<file path="src/rtl/lsu_controller.sv">
// lsu_controller
// Multi-cycle load/store sequencer between the ALU/control stage and data
// memory. Launches one access per memory instruction, drives a req/ack
// handshake, generates byte enables and lane-replicated store data, formats
// load data (lane select plus sign/zero extension) and stalls the core until
// the access completes or faults.
//
// Ports
//   clk, reset         : rising-edge clock, synchronous active-high reset
//   start              : memory instruction present this cycle
//   mem[2:0]           : access code (001 lb, 010 lh, 011 lw, 101 lbu, 110 lhu,
//                        000 none, 100/111 illegal)
//   mem_write          : 1 = store, 0 = load
//   addr, wdata        : byte address and store data from the pipeline
//   stall              : hold PC/pipeline
//   done               : one-cycle completion pulse
//   rdata              : formatted load result (holds until next good load)
//   misaligned,
//   timeout_err        : fault flags, only high together with done
//   dmem_req/we/addr/be/wdata : request side of the memory port
//   dmem_rdata, dmem_ack      : response side of the memory port
//
// Handshake: dmem_req rises in the first REQ cycle and the request fields stay
// stable until dmem_ack is sampled high on a rising edge; ack may come in the
// very first request cycle. An ack outside REQ is ignored.
module lsu_controller #(
  parameter int TIMEOUT = 15
) (
  input  logic        clk,
  input  logic        reset,
  input  logic        start,
  input  logic [2:0]  mem,
  input  logic        mem_write,
  input  logic [31:0] addr,
  input  logic [31:0] wdata,
  output logic        stall,
  output logic        done,
  output logic [31:0] rdata,
  output logic        misaligned,
  output logic        timeout_err,
  output logic        dmem_req,
  output logic        dmem_we,
  output logic [31:0] dmem_addr,
  output logic [3:0]  dmem_be,
  output logic [31:0] dmem_wdata,
  input  logic [31:0] dmem_rdata,
  input  logic        dmem_ack
);

  typedef enum logic [1:0] {IDLE, REQ, ERR, DONE} state_t;

  state_t      state;
  logic [2:0]  mem_q;
  logic        we_q;
  logic [31:0] addr_q;
  logic [31:0] wdata_q;
  logic [7:0]  cnt;
  logic        fault_to;   // 1 = fault in ERR came from timeout, 0 = misaligned/illegal

  logic        launch;
  logic        illegal;
  logic        mis;
  logic        in_req;
  logic [3:0]  be_calc;
  logic [31:0] wd_calc;
  logic [31:0] lane;
  logic        sx;
  logic [31:0] load_fmt;

  assign launch  = start && (mem != 3'b000);
  assign illegal = (mem == 3'b100) || (mem == 3'b111);
  assign mis     = ((mem[1:0] == 2'b10) && addr[0]) ||
                   ((mem[1:0] == 2'b11) && (addr[1:0] != 2'b00));
  assign in_req  = (state == REQ);

  assign stall = (state == IDLE && launch) || (state == REQ) || (state == ERR);

  // Size comes from mem_q[1:0]; mem_q[2] only selects zero extension.
  always_comb begin
    be_calc = 4'b1111;
    wd_calc = wdata_q;
    case (mem_q[1:0])
      2'b01: begin
        be_calc = 4'b0001 << addr_q[1:0];
        wd_calc = {4{wdata_q[7:0]}};
      end
      2'b10: begin
        be_calc = 4'b0011 << addr_q[1:0];
        wd_calc = {2{wdata_q[15:0]}};
      end
      default: begin
        be_calc = 4'b1111;
        wd_calc = wdata_q;
      end
    endcase
  end

  // Shift the addressed lane down to bit 0, then extend.
  assign lane = dmem_rdata >> {addr_q[1:0], 3'b000};
  assign sx   = ~mem_q[2];

  always_comb begin
    load_fmt = lane;
    case (mem_q[1:0])
      2'b01:   load_fmt = {{24{sx & lane[7]}}, lane[7:0]};
      2'b10:   load_fmt = {{16{sx & lane[15]}}, lane[15:0]};
      default: load_fmt = lane;
    endcase
  end

  // Request fields are forced to zero outside REQ so the bus is quiet when idle.
  assign dmem_req   = in_req;
  assign dmem_we    = in_req & we_q;
  assign dmem_addr  = in_req ? {addr_q[31:2], 2'b00} : 32'h0;
  assign dmem_be    = in_req ? be_calc : 4'h0;
  assign dmem_wdata = in_req ? wd_calc : 32'h0;

  always_ff @(posedge clk) begin
    if (reset) begin
      state       <= IDLE;
      mem_q       <= 3'b000;
      we_q        <= 1'b0;
      addr_q      <= 32'h0;
      wdata_q     <= 32'h0;
      cnt         <= 8'h0;
      fault_to    <= 1'b0;
      done        <= 1'b0;
      misaligned  <= 1'b0;
      timeout_err <= 1'b0;
      rdata       <= 32'h0;
    end else begin
      done        <= 1'b0;
      misaligned  <= 1'b0;
      timeout_err <= 1'b0;
      case (state)
        IDLE: begin
          if (launch) begin
            mem_q    <= mem;
            we_q     <= mem_write;
            addr_q   <= addr;
            wdata_q  <= wdata;
            cnt      <= 8'h0;
            fault_to <= 1'b0;
            state    <= (illegal || mis) ? ERR : REQ;
          end
        end
        REQ: begin
          if (dmem_ack) begin
            if (!we_q) rdata <= load_fmt;
            done  <= 1'b1;
            state <= DONE;
          end else begin
            cnt <= cnt + 8'd1;
            // This cycle is the TIMEOUT-th without ack: give up.
            if (cnt == 8'(TIMEOUT - 1)) begin
              fault_to <= 1'b1;
              state    <= ERR;
            end
          end
        end
        ERR: begin
          done        <= 1'b1;
          misaligned  <= ~fault_to;
          timeout_err <= fault_to;
          state       <= DONE;
        end
        default: begin
          state <= IDLE;
        end
      endcase
    end
  end

endmodule

</file>
<file path="config.mk">
export PLATFORM = ihp-sg13g2
export DESIGN_NAME = lsu_controller
export DESIGN_NICKNAME = d
export VERILOG_FILES = /design/src/rtl/lsu_controller.sv
export SDC_FILE = /design/constraint.sdc
export NUM_CORES = 1
export LEC_CHECK = 0
export BUFFER_PORTS_ARGS = -buffer_cell sg13g2_buf_2
export CORE_MARGIN = 22
export CORE_UTILIZATION = 55
export DETAILED_ROUTE_END_ITERATION = 8
export HOLD_SLACK_MARGIN = 0.06
export PLACE_DENSITY = 0.92
export SYNTH_ARGS = -nofsm -noshare
export SYNTH_HDL_FRONTEND = slang
export SYNTH_SLANG_ARGS = --single-unit
</file>
<file path="constraint.sdc">
create_clock -name clk -period 1.85 [get_ports clk]
set_clock_uncertainty 0.15 [all_clocks]
set_input_delay 0.4625 -clock clk [delete_from_list [all_inputs] [get_ports clk]]
set_output_delay 0.4625 -clock clk [all_outputs]
set_load 0.02 [all_outputs]
</file>
* After elaboration in Yosys (flattened, before gate mapping)
Cells that the tools add are included. Widths: inputs -> output; s select.
Operators by class: add/subtract/negate cells 1, eq/ne operators 13, shifts and indexed selects 3, mux-type cells 20, bitwise logic cells 7, reductions and logical operators 19
Operator list (count):
- $pmux 32 s2 | 2
- $mux 32 | 2
- $shr 32x5->32 | 1
- $mux 8 | 2
- $pmux 8 s2 | 1
- $add 8x1->8 const B | 1
- $eq 2x2->1 const B | 4
- $eq 8x4->1 const B | 1
- $mux 2 | 4
- $pmux 4 s2 | 1
- $eq 3x3->1 const B | 2
- $pmux 2 s3 | 1
- $reduce_and 3->1 | 2
- $logic_or 1x1->1 | 5
- $eq 2x1->1 const B | 2
- $logic_and 1x1->1 | 4
- $mux 1 | 4
- $mux 4 | 1
- $ne 2x2->1 const B | 2
- $not 1->1 | 4
- $pmux 1 s2 | 2
- $reduce_and 2->1 | 2
- $reduce_and 4->1 | 1
- $reduce_bool 2->1 | 2
- 8 further kinds | 10
Word-level totals: flip-flop bits (word level) 114, bits of input ports 104, output and inout port bits 106, word-level logic and storage cells 74

* Longest topological paths before layout
Gate-level depths: netlist (run 1).
depth in word-level cells 7, gate-level depth with buffers 8, depth with buffers taken out 6

* Least setup slack after synthesis (run 1)
No wires, ideal clock.
path type flip-flop to output port, from reg mem_q[1], to out dmem_wdata[29], arrival time 0.862 ns, required time 1.237 ns, setup slack 0.375 ns, cell stages (with the launch flop) 7, path buffers 3, cells stage by stage dfrbpq_1 -> buf_8 -> nor2b_1 -> buf_1 -> buf_2 -> a22oi_1 -> a21oi_1
Between the ends: cells in the longest elaborated chain, start to end 3, elaborated cells on any way between the ends 4, those cells by class eq/ne: 2; mux: 2
RTL lines:
- from (decl) | line 53 | logic [2:0] mem_q;
- from (signal assigned) | line 138 | mem_q <= mem;
- $eq 2x2->1 or $eq 2x1->1 (tied branches) | line 82 | case (mem_q[1:0])
- $pmux 32 s2 * | line 82
- $mux 32 * | line 116 | assign dmem_wdata = in_req ? wd_calc : 32'h0;
- to (decl) | line 45 | output logic [31:0] dmem_wdata,
Every way passes the cells marked *; elsewhere a longest branch is shown, timed or not.

* Worst setup path in the final report (run 1)
from reg mem_q[1], to out dmem_wdata[27]
Same word-level chain as after synthesis.

==> results.yml, run 1 <==
die:
  core_area_sq_mm: 0.02007
  fp.dieH_microns: 187.7
  taps: 0
  ios: 210
  initial_core_util_pct: 56.59
  dieArea_sq_mm: 0.03523
  num_rows: 37
  die_width_microns: 187.7
logic_synthesis:
  avgSynthCellArea_sq_um: 15.02
  ys_warn_count: 1
  yosysSeqAreaShare_pct: 49.17
  synth_area_sq_mm: 0.01136
  synth_cell_types: 37
  syn_inst: 756
  ys_ff_latch: 114
detailed_routing:
  routed_via_density: 5.974
  vias: 7073
  drc: 0
  wl_microns: 33890
  wire_per_inst_microns: 28.62
  drt_iter0_markers: 706
  metal4_length_microns: 2848
  dr.pass1.iters: 5
  ant_nets: 0
  wl_metal3_microns: 14180
  drt-metal2-wl_microns: 16750
layout:
  drive_above_1_share_pct: 25.84
  postLayoutCellArea_sq_mm: 0.01619
  syn_to_final_growth_pct: 42.52
  regArea_sq_mm: 0.005592
  nFillCells: 726
  multiInputGateArea_sq_mm: 0.005049
  nets: 1276
  antenna_cells: 0
setup_path:
  worstRegToRegCells: 8
  crit_fanout: 8
  critical-path-max-stage-delay_ps: 210
  cp_cell_sequence: "buf_8 > buf_4 > nand2b_1 > a21oi_1 > a21oi_1 > nor2_1 > buf_2"
  slowest_stage: "dfrbpq_2"
  worstPathRequired_ps: 1240
  timing.rr.end: "rdata[1]"
  rrSetupSlack_ps: 300
  critPathTopFamily: "buffers and inverters"
  cp-start-kind: "register"
  reg2reg_from: "addr_q[0]"
  endpoint_kind: "primary output"
  path_common_cell: "a21oi_1"
  worstPathArrival_ps: 1260
  worst-path-buf-inv: 3
  critPathKind: "reg -> out"
global_route:
  antenna_found_initial: 0
  grt_pass1_vias: 6526
  grt_max_degree: 17
  grt_pass1_wl_microns: 47060
  grt-ovfl-total: 0
  groute.usage.overall_pct: 11.68
place:
  dpl-instance-area_sq_mm: 0.01421
  io_buffers: 207
  pre_cts_slack_ps: 144.8
  hpwl_microns: 23340
  gp_congestion: 0.6137
power:
  power_density_mw_per_mm2: 573.5
  irDropWorstVdd_mv: 17.20
  power_uw: 9283
  leakage_uw: 0.3870
min_path:
  whs_path_depth: 1
  hold_path.startpoint: "fault_to"
  holdPathEnd: "misaligned"
  hold_path.class: "reg -> reg"
clocking:
  h-tree-depth: 5
  root_buffer: "buf_8"
  cts_tree: "built"
  clockBufferDepth: 3
  cts_sinks: 114
  clk_pin_slew_worst_paths_ps: 30
  cts_inserted_buffers: 49
  clk_latency_ps: 360
sta:
  worst_slew_pin_slew_ps: 332.9
  maxSlewViolCount: 0
  drv_fanout: 1
  fmax_mhz: 535.3
  min_period_ps: 1868
  min_period_over_period_pct: 101.0
  setup_tns_ps: -28.86
  timing.hold.ws_ps: 101.8
  hold_viol_final: 0
  rsz0062_at_grt: "true"
  setup_ws_ps: -18.05
  final-setup-viol-count: 2
  relSlewSlack_pct: 86.72
outcome:
  violations: "fanout limit, setup timing"
  outcome: "finished, violations left"
run:
  maxCapViolations: 0
==> Yosys cell counts <==
cell type / instances / share of area (%)
mux2_1: 21 / 3.4
nor3_1: 1 / 0.080
nor4_1: 1 / 0.096
nor2_1: 19 / 1.2
or3_1: 2 / 0.22
nand3b_1: 3 / 0.34
dfrbpq_1: 114 / 49
and2_1: 49 / 3.9
buf_2: 11 / 0.88
inv_2: 2 / 0.13
a21oi_2: 1 / 0.13
nand2b_2: 1 / 0.13
mux4_1: 1 / 0.34
buf_1: 37 / 2.4
a21o_1: 2 / 0.22
tielo: 1 / 0.064
and3_1: 1 / 0.11
nor2b_1: 4 / 0.32
nor2b_2: 1 / 0.11
buf_4: 9 / 1.2
nand2_1: 210 / 13
nand2b_1: 12 / 0.96
a22oi_1: 16 / 1.5
xor2_1: 1 / 0.13
a221oi_1: 25 / 3.2
nand2_2: 1 / 0.096
or4_1: 1 / 0.13
nand3_1: 3 / 0.24
tiehi: 1 / 0.064
a21oi_1: 139 / 11
inv_1: 31 / 1.5
nor2_2: 2 / 0.19
o21ai_1: 14 / 1.1
or2_1: 14 / 1.1
buf_8: 3 / 0.62
nor3_2: 1 / 0.14
xnor2_1: 1 / 0.13
==> power breakdown <==
group / switching, uW / total, uW / internal (uW)
sequential: 143 / 3890 / 3740
combinational: 1020 / 1720 / 698
clock: 1090 / 3670 / 2580
total: 2260 / 9280 / 7020
==> through the flow <==
stage / instances / utilization (%)
finish: 1184 / 80.65
floorplan: 870 / -
detailed placement: 1104 / 70.79
CTS: 1175 / 79.45
global placement: 1104 / 70.79
global route: 1184 / 80.65
==> flip-flops by register name, indices dropped and copies added, names as in the netlist <==
name,cells
addr_q,32
rdata,32
wdata_q,32
cnt,8
mem_q,3
state,2
done,1
fault_to,1
misaligned,1
timeout_err,1
we_q,1
==> cell families (layout without fill, tap and decap cells) <==
| kind of cell | Yosys count | after routing | synth area share [%] |
|---|---|---|---|
| buffers and inverters | 93 | 407 | 6.630 |
| XOR/XNOR | 2 | 2 | 0.2556 |
| AND/OR/NAND/NOR | 326 | 326 | 22.83 |
| flip-flops | 114 | 114 | 49.17 |
| multiplexers | 22 | 22 | 3.690 |
| other | 2 | 116 | 0.1278 |
| AO/OA/AOI/OAI | 197 | 197 | 17.30 |
==> metal layers <==
| layer | vias up | GRT usage, % | share of wire (%) |
|---|---|---|---|
| Metal5 | - | 0 | 0.32 |
| Metal4 | 21 | 0.9571 | 8.4 |
| Metal3 | 456 | 17.60 | 42 |
| Metal2 | 3247 | 29.66 | 49 |
| Metal1 | 3349 | - | - |
==> layout by cell type, fill, tap and decap left out, types with 3 or more instances in the layout <==
cell type / instances
buf_2: 214
nand2_1: 210
a21oi_1: 133
tiehi: 114
dfrbpq_1: 110
buf_1: 77
and2_1: 47
inv_1: 45
buf_8: 45
a221oi_1: 25
mux2_1: 21
nor2_1: 18
buf_16: 17
a22oi_1: 16
o21ai_1: 14
or2_1: 14
nand2b_1: 12
a21oi_2: 7
buf_4: 7
dfrbpq_2: 4
nor2b_1: 3
nor2_2: 3
nand3_1: 3
nand3b_1: 3
==> layout make-up <==
class / instances / area share, %
Sequential cell: 114 / 34.54
Multi-Input combinational cell: 547 / 31.19
Timing Repair Buffer: 311 / 18.10
Clock buffer: 49 / 9.292
Tie cell: 116 / 5.201
Inverter: 33 / 1.199
Clock inverter: 14 / 0.4707
==> how the worst max path moves through the flow <==
| stage | from | end | depth (start not counted) |
|---|---|---|---|
| after floorplan | mem_q[1] | dmem_wdata[29] | 6 |
| after global placement | state[0] | dmem_be[1] | 6 |
| after detailed placement | mem[2] | wdata_q[7] | 7 |
| after CTS | state[1] | dmem_be[3] | 7 |
| after global routing | mem_q[1] | dmem_wdata[27] | 7 |
| final | mem_q[1] | dmem_wdata[27] | 7 |
==> what timing repair did <==
item	CTS	global route
endpoints found under the setup margin	64	50
hold buffers	0	0
setup buffers	9	9
resized for setup	24	26
pin swaps	1	2
cloned	0	0
endpoints found under the hold margin	0	0
No activity file was read; power rests on OpenSTA's default activity.
==> run 2: changes to the inputs <==
Settings changed: CORE_ASPECT_RATIO set to 1.25.
==> run 2 against run 1 <==
The run still ends with fanout limit, setup timing unresolved. Core utilization fell by 0.67 points. Largest power group unchanged. Design area rose by 0.53%. Sequential power barely moved. First-iteration DRC count fell by 8.5%. Wire length rose by 0.57%. Count of clock-buffer cells in the layout did not move. Global-route usage rose by 0.81 points. Combinational power barely moved.
==> results.yml, run 2 (same netlist as run 1, synthesis figures left out) <==
outcome:
  outcome: "finished, violations left"
  violations: "fanout limit, setup timing"
place:
  io_buffers: 207
  pre_cts_slack_ps: 160.3
  numPlacedInstances: 1102
  hpwl_microns: 24000
  gp_congestion: 0.5926
detailed_routing:
  metal4_length_microns: 3295
  drc: 0
  ant_nets: 0
  dr.pass1.iters: 5
  routed_via_density: 5.913
  wl_metal3_microns: 13410
  drt-metal2-wl_microns: 17340
  vias: 7025
  wire_per_inst_microns: 28.69
  drt_iter0_markers: 646
  wl_microns: 34080
global_route:
  antenna_found_initial: 0
  grt_max_degree: 17
  grt_pass1_vias: 6578
  grt-ovfl-total: 0
  groute.usage.overall_pct: 12.48
  grt_pass1_wl_microns: 48940
layout:
  reg.largest.list: "addr_q (32), rdata (32), wdata_q (32)"
  nets: 1280
  antenna_cells: 0
  utilization_pct: 79.98
  final_cells: 1188
  drive_above_1_share_pct: 26.68
  syn_to_final_growth_pct: 43.28
  final_cell_mix: "buf_2 (218), nand2_1 (209), a21oi_1 (130)"
  mostFrequentLayoutCell: "buf_2"
setup_path:
  path_common_cell: "buf_8"
  critPathKind: "reg -> out"
  crit_fanout: 6
  critical-path-max-stage-delay_ps: 210
  cp-start-kind: "register"
  slowest_stage: "dfrbpq_2"
  timing.rr.end: "rdata[29]"
  worstPathRequired_ps: 1240
  worstPathArrival_ps: 1280
  crit_path_end: "dmem_wdata[28]"
  crit_start: "mem_q[0]"
  worstRegToRegCells: 8
  rrSetupSlack_ps: 180
  endpoint_kind: "primary output"
  reg2reg_from: "mem_q[1]"
  cp_cell_sequence: "nor2b_2 > buf_8 > buf_8 > a22oi_1 > a21oi_1 > buf_2"
die:
  num_rows: 42
  dieArea_sq_mm: 0.03531
  core_area_sq_mm: 0.02035
  initial_core_util_pct: 55.82
  fp.dieH_microns: 204.7
  die_width_microns: 172.5
  taps: 0
  ios: 210
sta:
  min_period_ps: 1892
  worst_slew_pin_slew_ps: 310.3
  setup_ws_ps: -41.69
  maxSlewViolCount: 0
  hold_viol_final: 0
  drv_fanout: 1
  final-setup-viol-count: 1
  relSlewSlack_pct: 87.62
  rsz0062_at_grt: "true"
  fmax_mhz: 528.6
  min_period_over_period_pct: 102.3
  timing.hold.ws_ps: 107.7
clocking:
  clk_latency_ps: 360
  root_buffer: "buf_8"
  h-tree-depth: 5
  clockBufferDepth: 3
  cts_tree: "built"
  cts_inserted_buffers: 49
  hold_buffers: 0
  cts_sinks: 114
  clk_pin_slew_worst_paths_ps: 20
power:
  p_int_uw: 7026
  leakage_uw: 0.3976
  swShare_pct: 24.08
  p_comb_share_pct: 18.8
  power_switching_uw: 2228
  power_frac_seq_pct: 42.0
  p_clk_share_pct: 39.2
  power_density_mw_per_mm2: 568.7
  irDropWorstVdd_mv: 7.303
run:
  maxCapViolations: 0
min_path:
  hold_path.class: "reg -> reg"
==> run 2: cell type report <==
type	instances	area [sq um]
clock buffer	49	1504
clock inverter	14	76.20
fill	756	4073
inverter	33	186.9
multi-input combinational	547	5077
sequential	114	5592
tie	116	841.9
timing repair buffer	315	2996
==> run 2: worst max-delay path, delay by kind of cell, from the launching register on <==
family                 cells  cell delay (ps)
flip-flops                 1              210
AND/OR/NAND/NOR            1              180
AO/OA/AOI/OAI              2              210
buffers and inverters      3              330
==> run 2: per-layer routing <==
metal   share of wire, %  global-route usage (%)  vias up
Metal2                51                   34.11     3184
Metal3                39                   16.92      479
Metal1                 -                       -     3356
Metal4               9.7                  0.8316        6
Metal5              0.12                       0        -
==> run 2: how the worst min path moves through the flow <==
| stage | start | end | cells after the start |
|---|---|---|---|
| 5_1_grt | addr[17] | addr_q[17] | 3 |
| 2_1_floorplan | fault_to | misaligned | 1 |
| 4_1_cts | addr[17] | addr_q[17] | 3 |
| 3_5_place_dp | fault_to | misaligned | 1 |
| 6_report | fault_to | misaligned | 1 |
| 3_3_place_gp | fault_to | misaligned | 1 |
==> run 2: through the flow <==
stage          instance area (sq um)  total power (uW)  setup TNS, ps
2_1_floorplan                  12190              4800              0
3_5_place_dp                   14170              5371              0
4_1_cts                        15990              9125         -1.404
3_3_place_gp                   14170              5326              0
5_1_grt                        16270              9545         -748.8
6_report                       16270              9255         -41.69
==> run 2: timing repair <==
| action | in CTS | in global routing |
|---|---|---|
| gates resized for setup | 28 | 33 |
| pin swaps | 1 | 4 |
| gates cloned | 0 | 0 |
| hold endpoints to repair | 0 | 0 |
| endpoints found under the setup margin | 62 | 45 |
| setup buffers | 14 | 9 |
==> run 2: power by group through the flow <==
| stage | Clock (uW) | Sequential [uW] | Combinational, uW |
|---|---|---|---|
| after floorplan | 0 | 3910 | 893 |
| after global placement | 0 | 3890 | 1440 |
| after detailed placement | 0 | 3900 | 1470 |
| after CTS | 3630 | 3880 | 1610 |
| after global routing | 3760 | 3910 | 1870 |
| final | 3630 | 3880 | 1740 |
